--- config.mk ---
export PLATFORM = asap7
export DESIGN_NAME = huffman_decoder
export DESIGN_NICKNAME = d
export VERILOG_FILES = /design/src/rtl/huffman_decoder.sv
export SDC_FILE = /design/constraint.sdc
export NUM_CORES = 1
export LEC_CHECK = 0
export BUFFER_PORTS_ARGS = -buffer_cell BUFx2_ASAP7_75t_R
export CORE_MARGIN = 1
export CORE_UTILIZATION = 30
export CORNER = TC
export DETAILED_ROUTE_END_ITERATION = 7
export SLEW_MARGIN = 20
export SYNTH_ARGS = -nofsm -noshare
export SYNTH_HDL_FRONTEND = slang
export SYNTH_SLANG_ARGS = --single-unit
--- constraint.sdc ---
# times in ps, capacitances in fF
create_clock -name clock -period 1420 [get_ports clock]
set_clock_uncertainty 10 [all_clocks]
set_input_delay 213 -clock clock [delete_from_list [all_inputs] [get_ports clock]]
set_output_delay 213 -clock clock [all_outputs]
set_load 1 [all_outputs]
--- src/rtl/huffman_decoder.sv ---
// Huffman decoder: loads a symbol/length/code table, then decodes an MSB-first serial bitstream.
// Optional HUFF_DEC_COUNT_EN adds a 16-bit sym_count output counting decoded symbols.
module huffman_decoder #(
  parameter int unsigned SYMBOL_WIDTH = 8,
  parameter int unsigned LEN_WIDTH    = 4,
  parameter int unsigned CODE_WIDTH   = 8,
  parameter int unsigned TABLE_DEPTH  = 8
) (
  input  logic                    clock,
  input  logic                    reset_n,
  input  logic                    table_we,
  input  logic [SYMBOL_WIDTH-1:0] table_symbol,
  input  logic [LEN_WIDTH-1:0]    table_length,
  input  logic [CODE_WIDTH-1:0]   table_code,
  input  logic                    table_done,
  input  logic                    flush,
  input  logic                    bit_in,
  input  logic                    bit_valid,
  output logic                    bit_ready,
  output logic [SYMBOL_WIDTH-1:0] sym_out,
  output logic [LEN_WIDTH-1:0]    sym_length,
  output logic                    sym_valid,
  output logic                    error,
  output logic                    table_full,
`ifdef HUFF_DEC_COUNT_EN
  output logic [15:0]             sym_count,
`endif
  output logic [1:0]              dec_state
);

  localparam int unsigned CNT_W = $clog2(TABLE_DEPTH + 1);
  localparam int unsigned N_W   = $clog2(CODE_WIDTH + 1);

  typedef enum logic [1:0] {
    ST_LOAD   = 2'b00,
    ST_DECODE = 2'b01,
    ST_ERROR  = 2'b10
  } state_e;

  typedef struct packed {
    logic                    valid;
    logic [SYMBOL_WIDTH-1:0] sym;
    logic [LEN_WIDTH-1:0]    len;
    logic [CODE_WIDTH-1:0]   code;
  } entry_t;

  state_e                  state_q, state_d;
  entry_t                  tbl_q [TABLE_DEPTH];
  entry_t                  tbl_d [TABLE_DEPTH];
  logic [CNT_W-1:0]        count_q, count_d;
  logic [CODE_WIDTH-1:0]   acc_q, acc_d;
  logic [N_W-1:0]          n_q, n_d;
  logic [SYMBOL_WIDTH-1:0] sym_out_q, sym_out_d;
  logic [LEN_WIDTH-1:0]    sym_length_q, sym_length_d;
  logic                    sym_valid_q, sym_valid_d;
  logic                    error_q, error_d;
  logic                    bit_ready_q, bit_ready_d;
  logic                    table_full_q, table_full_d;
`ifdef HUFF_DEC_COUNT_EN
  logic [15:0]             sym_count_q, sym_count_d;
`endif

  logic [CODE_WIDTH-1:0]   acc_next;
  logic [N_W-1:0]          n_next;
  logic [CODE_WIDTH-1:0]   mask;
  logic                    match_hit;
  entry_t                  match_e;
  logic                    entry_ok;

  // Parallel match of the shifted accumulator against every entry; lowest index wins.
  always_comb begin
    acc_next  = (acc_q << 1) | CODE_WIDTH'(bit_in);
    n_next    = n_q + N_W'(1);
    mask      = '0;
    match_hit = 1'b0;
    match_e   = '0;
    for (int i = 0; i < int'(CODE_WIDTH); i++) begin
      mask[i] = (int'(n_next) > i);
    end
    for (int i = int'(TABLE_DEPTH) - 1; i >= 0; i--) begin
      if (tbl_q[i].valid && (32'(tbl_q[i].len) == 32'(n_next)) &&
          (((tbl_q[i].code ^ acc_next) & mask) == '0)) begin
        match_hit = 1'b1;
        match_e   = tbl_q[i];
      end
    end
  end

  assign entry_ok = (count_q < CNT_W'(TABLE_DEPTH)) && (table_length != '0) &&
                    (32'(table_length) <= 32'(CODE_WIDTH));

  always_comb begin
    state_d      = state_q;
    tbl_d        = tbl_q;
    count_d      = count_q;
    acc_d        = acc_q;
    n_d          = n_q;
    sym_out_d    = sym_out_q;
    sym_length_d = sym_length_q;
    sym_valid_d  = 1'b0;
    error_d      = error_q;

    case (state_q)
      ST_LOAD: begin
        if (table_we && entry_ok) begin
          for (int i = 0; i < int'(TABLE_DEPTH); i++) begin
            if (CNT_W'(i) == count_q) begin
              tbl_d[i] = '{valid: 1'b1, sym: table_symbol, len: table_length, code: table_code};
            end
          end
          count_d = count_q + CNT_W'(1);
        end
        if (table_done) begin
          if (count_d != '0) begin
            state_d = ST_DECODE;
          end else begin
            state_d = ST_ERROR;
            error_d = 1'b1;
          end
        end
      end
      ST_DECODE: begin
        if (flush) begin
          acc_d = '0;
          n_d   = '0;
        end else if (bit_valid) begin
          if (match_hit) begin
            sym_valid_d  = 1'b1;
            sym_out_d    = match_e.sym;
            sym_length_d = match_e.len;
            acc_d        = '0;
            n_d          = '0;
          end else if (n_next == N_W'(CODE_WIDTH)) begin
            state_d = ST_ERROR;
            error_d = 1'b1;
            acc_d   = '0;
            n_d     = '0;
          end else begin
            acc_d = acc_next;
            n_d   = n_next;
          end
        end
      end
      ST_ERROR: begin
        if (flush) begin
          acc_d   = '0;
          n_d     = '0;
          error_d = 1'b0;
          state_d = (count_q != '0) ? ST_DECODE : ST_LOAD;
        end
      end
      default: state_d = ST_LOAD;
    endcase

    bit_ready_d  = (state_d == ST_DECODE);
    table_full_d = (count_d == CNT_W'(TABLE_DEPTH));
`ifdef HUFF_DEC_COUNT_EN
    sym_count_d  = sym_count_q + 16'(sym_valid_d);
`endif
  end

  always_ff @(posedge clock or negedge reset_n) begin
    if (!reset_n) begin
      state_q      <= ST_LOAD;
      for (int i = 0; i < int'(TABLE_DEPTH); i++) begin
        tbl_q[i] <= '0;
      end
      count_q      <= '0;
      acc_q        <= '0;
      n_q          <= '0;
      sym_out_q    <= '0;
      sym_length_q <= '0;
      sym_valid_q  <= 1'b0;
      error_q      <= 1'b0;
      bit_ready_q  <= 1'b0;
      table_full_q <= 1'b0;
`ifdef HUFF_DEC_COUNT_EN
      sym_count_q  <= '0;
`endif
    end else begin
      state_q      <= state_d;
      tbl_q        <= tbl_d;
      count_q      <= count_d;
      acc_q        <= acc_d;
      n_q          <= n_d;
      sym_out_q    <= sym_out_d;
      sym_length_q <= sym_length_d;
      sym_valid_q  <= sym_valid_d;
      error_q      <= error_d;
      bit_ready_q  <= bit_ready_d;
      table_full_q <= table_full_d;
`ifdef HUFF_DEC_COUNT_EN
      sym_count_q  <= sym_count_d;
`endif
    end
  end

  assign dec_state  = state_q;
  assign bit_ready  = bit_ready_q;
  assign sym_out    = sym_out_q;
  assign sym_length = sym_length_q;
  assign sym_valid  = sym_valid_q;
  assign error      = error_q;
  assign table_full = table_full_q;
`ifdef HUFF_DEC_COUNT_EN
  assign sym_count  = sym_count_q;
`endif

endmodule

# Word-level counts from Yosys, hierarchy flattened
# Index checks and enable logic that the tools add are counted.
# totals
input_bits	27
wordCells	197
register_bits	201
output_inout_bits	18
# classes
n_eq_ne	28
n_addsub	2
order_cmp	10
n_reduce_logical	45
mux	52
n_bitwise	18
# ops
cell	count
$mux 20	8
$and 8x8->8	8
$logic_not 8->1	8
$xor 8x8->8	8
$mux 7	5
$eq 4x4->1	8
$mux 4	8
$reduce_and 3->1	9
$mux 1	20
$logic_and 1x1->1	19
$eq 3x4->1 const A	4
$gt 4x3->1 const B	4
$mux 2	7
$ne 2x2->1 const B	7
$pmux 7 s2	1
$reduce_bool 4->1	3
$add 4x1->4 const B	2
$eq 2x4->1 const A	2
$eq 4x4->1 const B	2
$gt 4x1->1 const B	2
$gt 4x2->1 const B	2
$or 8x1->8	1
$pmux 4 s2	1
$reduce_and 8->1	1
14 further kinds	15

# Logic depth before layout (Yosys ltp)
# Gate-level depths: netlist (run 1).
# logic_depth
word_depth	18
depth_mapped	13
mapped_depth_nobuf	10

# Worst setup path before layout (run 1)
# OpenSTA, ideal clock, no wires.
# synth_path
path_type	input-to-reg
from	input port bit_in
to	register sym_out_q[1], in the netlist sym_out[1]
required_ps	1387.6
arrival_time_ps	556.9
path_slack_ps	830.7
path_buffers	2
cell_stages	11
setup_ps	22.4
cell_sequence	BUFx2 -> XNOR2x2 -> AND2x2 -> OR5x1 -> OR5x1 -> NAND2x1 -> OR4x1 -> NAND2x1 -> BUFx2 -> AO21x1 -> AOI21x1
# synth_via
elab_chain_cells	14
word_cells_on_any_way	50
cone_classes	mux (16); bitwise (17); reduce/logical (17)
# synth_lines
item	line_no	text
start, declared	17	input logic bit_in,
$or 8x1->8 *	72	acc_next = (acc_q << 1) | CODE_WIDTH'(bit_in);
$xor 8x8->8	82	(((tbl_q[i].code ^ acc_next) & mask) == '0)) begin
$and 8x8->8	82	
$logic_not 8->1	82	
$logic_and 1x1->1	81	if (tbl_q[i].valid && (32'(tbl_q[i].len) == 32'(n_next)) &&
$mux 1 (8 in series)	81	
$reduce_and 4->1 (no source line)	n/a	
end signal, assigned	186	sym_out_q <= sym_out_d;
end, declared	53	logic [SYMBOL_WIDTH-1:0] sym_out_q, sym_out_d;
# Mark *: on every way between the ends. The rest lies on a longest branch, timed or not.
# A chain may end at the register's enable or synchronous reset.

# Worst setup path after layout (run 1)
# layout_path
from	register n_q[1]
to	register sym_out_q[3], in the netlist sym_out[3]
# layout_via
elab_chain_cells	14
word_cells_on_any_way	66
cone_classes	add/sub (1); order compare (8); eq/ne (8); mux (16); bitwise (8); reduce/logical (25)
# layout_lines
item	line_no	text
start, declared	52	logic [N_W-1:0] n_q, n_d;
start signal, assigned	185	n_q <= n_d;
$add 4x1->4 *	73	n_next = n_q + N_W'(1);
$gt 4x1->1, or another cell as far along	78	mask[i] = (int'(n_next) > i);
$and 8x8->8	82	
$logic_not 8->1	82	
$logic_and 1x1->1	81	
$mux 1 (8 in series)	81	
$reduce_and 4->1 (no source line)	n/a	
# Marks and branches as above.

==> flow_summary.json, run 1 <==
{
  "synth_cells": 1152,
  "critPathLaunchType": "register",
  "start_util_pct": 30.30,
  "setup_viol": 0,
  "detail_route.wl_per_cell_um": 2.786,
  "crit_path_cell_trace": "OR4x1, BUFx3, OA211x2, OR5x1, OR5x1, NAND2x1, OR4x1, NAND2x1, INVx2, AND3x1, AOI211x1",
  "grt_pass1_wl_um": 6272,
  "grt.total_usage_pct": 7.577,
  "m2Wirelength_um": 1759,
  "n_antenna_cell": 0,
  "rsz0062_at_grt": "no",
  "path_clk_slew_ps": 15,
  "worstReg2RegStart": "n_q[1]",
  "rows": 88,
  "fin_setup_tns_ps": 0,
  "place_congestion": 0.5863,
  "m3_length_um": 2029,
  "yosys-top-cells-area": "DFFASRHQNx1, AO21x1, OA21x2",
  "coreArea_um2": 568.4,
  "grt_pass1_vias": 10100,
  "grt_max_degree": 113,
  "synth_top_area_share_pct": 44.02,
  "dr.first_iter.drc_count": 306,
  "via_per_inst": 7.877,
  "critical_path_class": "reg2reg",
  "startpoint": "n_q[1]",
  "async_flop_share_pct": 100.0,
  "die_h_um": 25.96,
  "status": "finished, final reports clean",
  "vias": 12020,
  "synth.cell_area_um2": 172.2,
  "place_inst": 1493,
  "cts_setup_buffers": 0,
  "pwr_density_cell_mw_per_mm2": 2083,
  "clock_latency_ps": 82,
  "fin_crit_ps": 779.6,
  "place_area_um2": 183.4,
  "max_stage_delay_ps": 139,
  "endpoint_kind": "register",
  "leakage_nw": 156.9,
  "synthFlopType": "DFFASRHQNx1",
  "io_buffer_count": 44,
  "drive_gt1_share_pct": 23.85,
  "finalMaxSlewViolations": 0,
  "crit_arrival_ps": 836,
  "fin_cells": 1526,
  "critPathSlowestCell": "DFFASRHQNx1",
  "dieArea_um2": 674.0,
  "yosys-top-cells-count": "DFFASRHQNx1, AO21x1, NAND2x1, NOR2x1, OA21x2",
  "min_path_type": "reg2reg",
  "h-tree-depth": 4,
  "ant_nets": 0,
  "hold_buffers": 0,
  "syn_area_per_cell_um2": 0.1495,
  "cts_resized": 0,
  "cts_buffers": 17,
  "clockRootBuffer": "BUFx8",
  "slew_headroom_pct": 20.42,
  "finalHoldViolations": 0,
  "synth_cell_type_count": 39,
  "fin_nets": 1364,
  "final_area_um2": 191.0,
  "overflow": 0,
  "synth-seq-cells": 200,
  "required_ps": 1477,
  "final.period_utilization_pct": 54.90,
  "synth_seq_area_share_pct": 44.02,
  "fp.dieW_um": 25.96,
  "cts_num_sinks": 200,
  "firstDrtPassIters": 4,
  "worst_pin_slew_ps": 254.7,
  "cts_buffer_depth": 2,
  "max_freq_ghz": 1.283,
  "io_pins": 45,
  "hold_start": "tbl_q[20]",
  "ir_worst_vdd_v": 0.001198,
  "timing.hold.ws_ps": 45.56,
  "yosysWarnings": 1,
  "yosysTopAreaCell": "DFFASRHQNx1",
  "syn2layout_area_growth_pct": 10.89,
  "wl_m4_um": 380,
  "yosys.cell_count.top_type": "DFFASRHQNx1",
  "drc": 0,
  "post-dp-hpwl_um": 3005,
  "cts_tree": "done",
  "maxCapViolCount": 0,
  "wirelength_um": 4251,
  "cp_max_fo": 45
}
layout by cell type, fill, tap and decap left out, drive strengths merged, types with 23 or more instances in the layout:
master     instances
AO21             124
NOR2             101
XOR2              51
XNOR2             27
AND3              39
AOI21             23
TIEHI            200
BUF               78
DFFASRHQN        200
INV               63
NAND2            101
OR3               33
OA21              95
final cells by class:
type                       instances  area [um^2]
tap                              176        5.132
multi-input combinational        808        87.10
timing repair buffer              54        4.534
sequential                       200        75.82
fill                            2615        377.4
inverter                          56        2.464
clock buffer                      24        6.255
tie                              200        8.748
clock inverter                     8       0.9623
through the flow:
step | power (mW) | setup slack (ps) | util (%)
3_3_place_gp | 0.2365 | 669.2 | 32.26
5_1_grt | 0.4086 | 617.4 | 33.61
6_report | 0.3980 | 640.4 | 33.61
2_1_floorplan | 0.2180 | 830.7 | -
4_1_cts | 0.3990 | 650.3 | 33.53
3_5_place_dp | 0.2368 | 658.7 | 32.26
cells by family after synthesis:
group	share of synthesized area, %
other	0.02539
XOR/XNOR	7.263
AO/OA/AOI/OAI	22.85
flip-flops	44.02
AND/OR/NAND/NOR	20.45
buffers and inverters	5.392
layer usage:
layer / GRT usage, % / share of wire (%) / vias to the layer above
M1: - / - / 4198
M2: 19.34 / 41 / 6979
M3: 14.44 / 48 / 784
M4: 1.628 / 8.9 / 60
M5: 1.701 / 1.9 / 0
M6: 0 / 0 / 0
M7: 0 / 0 / -
worst paths after layout:
path | to | slack [ps] | cells past startpoint
max | sym_out[3] | 640 | 11
min | tbl_q[20] | 46 | 1
min in group asynchronous | tbl_q[111] | 139 | 1
max reg2reg | sym_out[3] | 640 | 11
max in group asynchronous | tbl_q[29] | 1031 | 3
min reg2reg | tbl_q[20] | 46 | 1
report_power, final:
part           switching, mW  leakage, nW  total [mW]  internal, mW
logic                 0.0409          107      0.0740        0.0330
clock network         0.0691         10.5       0.164        0.0945
registers            0.00955         39.4       0.160         0.151
critical path, delay by kind of cell, from the launching register on:
kind                   cells  cell delay, ps
flip-flops                 1             139
AO/OA/AOI/OAI              2              79
buffers and inverters      2              89
AND/OR/NAND/NOR            7             415
sequential cells by signal (all words and copies together) (netlist names):
signal	cells
sym_length	4
sym_out	8
tbl_q	168
count_q	4
table_full	1
sym_valid	1
acc_q	7
error	1
n_q	4
dec_state	2
Note: power is estimated with default switching activity, not from simulation.
==> run 2: changes to the inputs <==
==> constraint.sdc (replaced) <==
# times in ps, capacitances in fF
create_clock -name clock -period 720 [get_ports clock]
set_clock_uncertainty 10 [all_clocks]
set_input_delay 108 -clock clock [delete_from_list [all_inputs] [get_ports clock]]
set_output_delay 108 -clock clock [all_outputs]
set_load 1 [all_outputs]
==> run 2 against run 1 <==
Core utilization up 0.14 points; total power up 97%; count of clock-buffer cells in the layout down 2; non-clock buffer count up 6; highest routed layer is now M7.
==> flow_summary.json, run 2 (synthesized netlist as in run 1, its figures left out) <==
{
  "status": "finished, final reports clean",
  "syn2layout_area_growth_pct": 11.37,
  "via_per_inst": 7.890,
  "fin_cells": 1531,
  "h-tree-depth": 4,
  "crit_arrival_ps": 713,
  "p_total_mw": 0.7836,
  "cts_setup_buffers": 0,
  "place_inst": 1498,
  "io_buffer_count": 44,
  "max_stage_delay_ps": 75,
  "post-dp-hpwl_um": 3090,
  "endpoint_kind": "register",
  "cts_resized": 0,
  "grt_pass1_vias": 10420,
  "cp_max_fo": 38,
  "cts_buffers": 17,
  "fin_ws_ps": 66.07,
  "critical-path-top-delay-family": "simple AND/OR/NAND/NOR gates",
  "critPathSlowestCell": "OR4x1",
  "setup_viol": 0,
  "wl_m4_um": 412,
  "n_antenna_cell": 0,
  "final_util_pct": 33.75,
  "fp.dieW_um": 25.96,
  "grt_max_degree": 131,
  "coreArea_um2": 568.4,
  "io_pins": 45,
  "max_freq_ghz": 1.529,
  "dieArea_um2": 674.0,
  "worst_pin_slew_ps": 231.1,
  "largest_reg_flops": 168,
  "p_sw_mw": 0.2350,
  "critPathLaunchType": "register",
  "switching_share_pct": 29.99,
  "start_util_pct": 30.30,
  "regMostFlops": "tbl_q",
  "die_h_um": 25.96,
  "p_clk_share_pct": 40.9,
  "critical_path_class": "reg2reg",
  "crit_top_cell": "OR4x1",
  "cts_buffer_depth": 2,
  "fin_nets": 1370,
  "power_frac_seq_pct": 39.8,
  "fill_cells": 2595,
  "path_buf_inv": 2,
  "drc": 0,
  "min_path_type": "in2async",
  "cts_tree": "done",
  "place_congestion": 0.6150,
  "ir_worst_vdd_v": 0.002229,
  "place_ws_ps": 91.10,
  "fin_setup_tns_ps": 0,
  "firstDrtPassIters": 5,
  "path_clk_slew_ps": 15,
  "finalMaxSlewViolations": 0,
  "crit_path_cell_trace": "BUFx3, OR4x1, BUFx6f, OA211x2, OR3x1, OR4x1, OAI21x1, OR4x1, OR5x1, AO21x1, OAI22x1",
  "required_ps": 779,
  "pwr_density_cell_mw_per_mm2": 4085,
  "multi_input_area_um2": 87.10,
  "drive_gt1_share_pct": 24.13,
  "pwr-share-comb_pct": 19.3,
  "wirelength_um": 4334,
  "rows": 88,
  "dr.first_iter.drc_count": 362,
  "p_int_mw": 0.5484,
  "fin_crit_ps": 653.9,
  "finalHoldViolations": 0,
  "vias": 12080,
  "leakage_nw": 159.4,
  "detail_route.wl_per_cell_um": 2.831,
  "hold_buffers": 0,
  "grt.total_usage_pct": 7.713,
  "maxCapViolCount": 0,
  "ant_nets": 0,
  "clock_latency_ps": 83,
  "final.period_utilization_pct": 90.82,
  "clockRootBuffer": "BUFx8",
  "overflow": 0,
  "cts_num_sinks": 200,
  "slew_headroom_pct": 27.79,
  "m2Wirelength_um": 1759,
  "m3_length_um": 2046,
  "layout_common_cells": "DFFASRHQNx1, TIEHIx1, AO21x1",
  "seq_area_um2": 75.82,
  "rsz0062_at_grt": "no",
  "grt_pass1_wl_um": 6391
}
## run 2: path summary, 6_finish.rpt
kind	slack (ps)	endpoint	depth (start not counted)	from
worst min-delay path	27	tbl_q[49]	1	reset_n
min in group clock	47	tbl_q[41]	1	tbl_q[41]
max in group asynchronous	460	tbl_q[17]	4	reset_n
worst min register to register	47	tbl_q[41]	1	tbl_q[41]
worst max-delay path	66	acc_q[0]	11	n_q[3]
worst max register to register	66	acc_q[0]	11	n_q[3]
## run 2: power by group through the flow
stage / Sequential, mW / Clock, mW / Combinational [mW]
finish: 0.312 / 0.320 / 0.151
floorplan: 0.313 / 0 / 0.117
detailed placement: 0.319 / 0 / 0.148
CTS: 0.313 / 0.324 / 0.149
global route: 0.313 / 0.334 / 0.158
global placement: 0.319 / 0 / 0.147
## run 2: cell type report
class	count	area share, %
repair buffers	60	2.941
tie cells	200	4.560
multi-input cells	808	45.41
clock buffers	22	3.200
flip-flops and latches	200	39.52
inverters	56	1.284
clock inverters	9	0.4104
well taps	176	2.675
## run 2: per-layer routing
| layer | global-route usage [%] | up-vias | share of wire [%] |
|---|---|---|---|
| M3 | 14.55 | 761 | 47 |
| M4 | 1.766 | 77 | 9.5 |
| M5 | 2.011 | 2 | 2.6 |
| M7 | 0.05806 | - | 0.069 |
| M6 | 0 | 2 | 0 |
| M2 | 19.47 | 7028 | 41 |
| M1 | - | 4209 | - |
## run 2: metrics by stage
step	hold WS [ps]	instance area, um^2
2_1_floorplan	43.36	181.0
3_3_place_gp	47.15	184.0
3_5_place_dp	46.75	184.0
4_1_cts	37.82	191.0
5_1_grt	28.28	191.8
6_report	27.27	191.8
==> run 3: changes to the inputs <==
--- a/config.mk
+++ b/config.mk
@@ -7,10 +7,10 @@
 export LEC_CHECK = 0
 export BUFFER_PORTS_ARGS = -buffer_cell BUFx2_ASAP7_75t_R
 export CORE_MARGIN = 1
-export CORE_UTILIZATION = 30
+export CORE_UTILIZATION = 45
 export CORNER = TC
+export CTS_BUF_LIST = BUFx16f_ASAP7_75t_R
 export DETAILED_ROUTE_END_ITERATION = 7
-export SLEW_MARGIN = 20
 export SYNTH_ARGS = -nofsm -noshare
 export SYNTH_HDL_FRONTEND = slang
 export SYNTH_SLANG_ARGS = --single-unit
==> run 3 against run 2 <==
Register-to-register slack lost 11 ps; core utilization grew 17 points; cell count shrank 2.0%; sequential cell count is the same; design area shrank 0.28%; sequential power grew 1%; clock power grew 4%; critical endpoint is now sym_length[3].
==> flow_summary.json, run 3 (synthesized netlist as in run 1, its figures left out) <==
{
  "status": "finished, final reports clean",
  "wl_m4_um": 438,
  "maxUsedRoutingLayer": "M5",
  "drive_gt1_share_pct": 24.19,
  "hold_buffers": 0,
  "clockRootBuffer": "BUFx16f",
  "io_buffer_count": 44,
  "grt.total_usage_pct": 11.22,
  "n_antenna_cell": 0,
  "place_congestion": 0.6548,
  "place_area_um2": 183.4,
  "grt_max_degree": 117,
  "critPathSlowestCell": "DFFASRHQNx1",
  "fin_nets": 1370,
  "pwr_density_cell_mw_per_mm2": 4162,
  "die_h_um": 21.56,
  "cts_buffer_depth": 2,
  "largest_reg_flops": 168,
  "cts_setup_buffers": 0,
  "final_util_pct": 50.48,
  "cts_buffers": 17,
  "final_area_um2": 191.3,
  "m3_length_um": 1939,
  "clock_latency_ps": 65,
  "cts_resized": 0,
  "worstReg2RegStart": "n_q[0]",
  "worst_pin_slew_ps": 283.0,
  "ir_worst_vdd_v": 0.002186,
  "min_path_type": "in2async",
  "firstDrtPassIters": 4,
  "detail_route.wl_per_cell_um": 2.848,
  "dr.first_iter.drc_count": 317,
  "h-tree-depth": 4,
  "cp_max_fo": 47,
  "crit_arrival_ps": 695,
  "grt_pass1_vias": 10150,
  "cts_tree": "done",
  "m2Wirelength_um": 1822,
  "grt_pass1_wl_um": 6300,
  "via_per_inst": 8.109,
  "maxCapViolCount": 0,
  "post-dp-hpwl_um": 3059,
  "fin_crit_ps": 664.6,
  "place_ws_ps": 75.38,
  "max_freq_ghz": 1.505,
  "place_inst": 1468,
  "vias": 12160,
  "leakage_nw": 159.3,
  "slew_headroom_pct": 11.57,
  "path_clk_slew_ps": 15,
  "regMostFlops": "tbl_q",
  "cts_num_sinks": 200,
  "syn2layout_area_growth_pct": 11.05,
  "crit_top_cell": "OR4x1",
  "final.period_utilization_pct": 92.30,
  "fp.dieW_um": 21.56,
  "max_stage_delay_ps": 114,
  "drc": 0,
  "required_ps": 750,
  "ant_nets": 0,
  "io_pins": 45,
  "fin_setup_tns_ps": 0,
  "finalHoldViolations": 0,
  "layout_common_cells": "DFFASRHQNx1, TIEHIx1, AO21x1",
  "start_util_pct": 45.45,
  "rsz0062_at_grt": "no",
  "rows": 72,
  "coreArea_um2": 379.0,
  "endpoint_kind": "register",
  "overflow": 0,
  "fin_ws_ps": 55.45,
  "fin_cells": 1500,
  "critPathLaunchType": "register",
  "setup_viol": 0,
  "dieArea_um2": 465.0,
  "crit_path_cell_trace": "OR4x1, BUFx6f, AND2x4, AO32x1, AND5x1, AO21x1, OR4x1, NAND2x1, INVx2, AND3x1, AOI211x1",
  "wirelength_um": 4272,
  "startpoint": "n_q[0]",
  "critical_path_class": "reg2reg",
  "finalMaxSlewViolations": 0,
  "fill_cells": 1970
}
==> run 3: per-layer routing <==
metal | global-route usage (%) | vias up
M1 | - | 4210
M5 | 2.146 | 0
M6 | 0 | 0
M3 | 20.49 | 793
M2 | 29.92 | 7096
M7 | 0 | -
M4 | 2.899 | 65
==> run 3: report_power, final <==
part	switching, mW	leakage (nW)	internal, mW	total [mW]
Clock	0.156	11.2	0.178	0.334
Sequential	0.0183	39.4	0.297	0.316
Combinational	0.0819	109	0.0647	0.147
==> run 3: worst paths after layout <==
path / slack (ps) / endpoint / cells after the start
setup reg to reg: 55 / sym_length[3] / 11
hold / removal: 40 / sym_out[2] / 1
max in group asynchronous: 510 / tbl_q[132] / 2
setup / recovery: 55 / sym_length[3] / 11
min in group clock: 45 / tbl_q[20] / 1
hold reg to reg: 45 / tbl_q[20] / 1
==> run 3: worst max-delay path: cells and delay by family (launching register included) <==
family,cells,cell delay [ps]
buffers and inverters,2,70
and+or+nand+nor,6,335
DFF,1,114
AOI/OAI and AO/OA,3,83
==> run 3: area by class of cell <==
cell class	count	area [um^2]	share of cell area [%]
Clock inverter	15	2.449	1.280
Tap cell	144	4.199	2.195
Clock buffer	17	5.453	2.851
Timing Repair Buffer	60	5.059	2.645
Sequential cell	200	75.82	39.63
Inverter	56	2.464	1.288
Multi-Input combinational cell	808	87.10	45.53
Tie cell	200	8.748	4.573
==> run 3: through the flow <==
step | hold WS, ps | total power [mW]
after global routing | 44.74 | 0.8166
after floorplan | 43.36 | 0.4297
after CTS | 44.55 | 0.7984
after global placement | 45.33 | 0.4674
after detailed placement | 45.02 | 0.4673
final | 39.75 | 0.7962
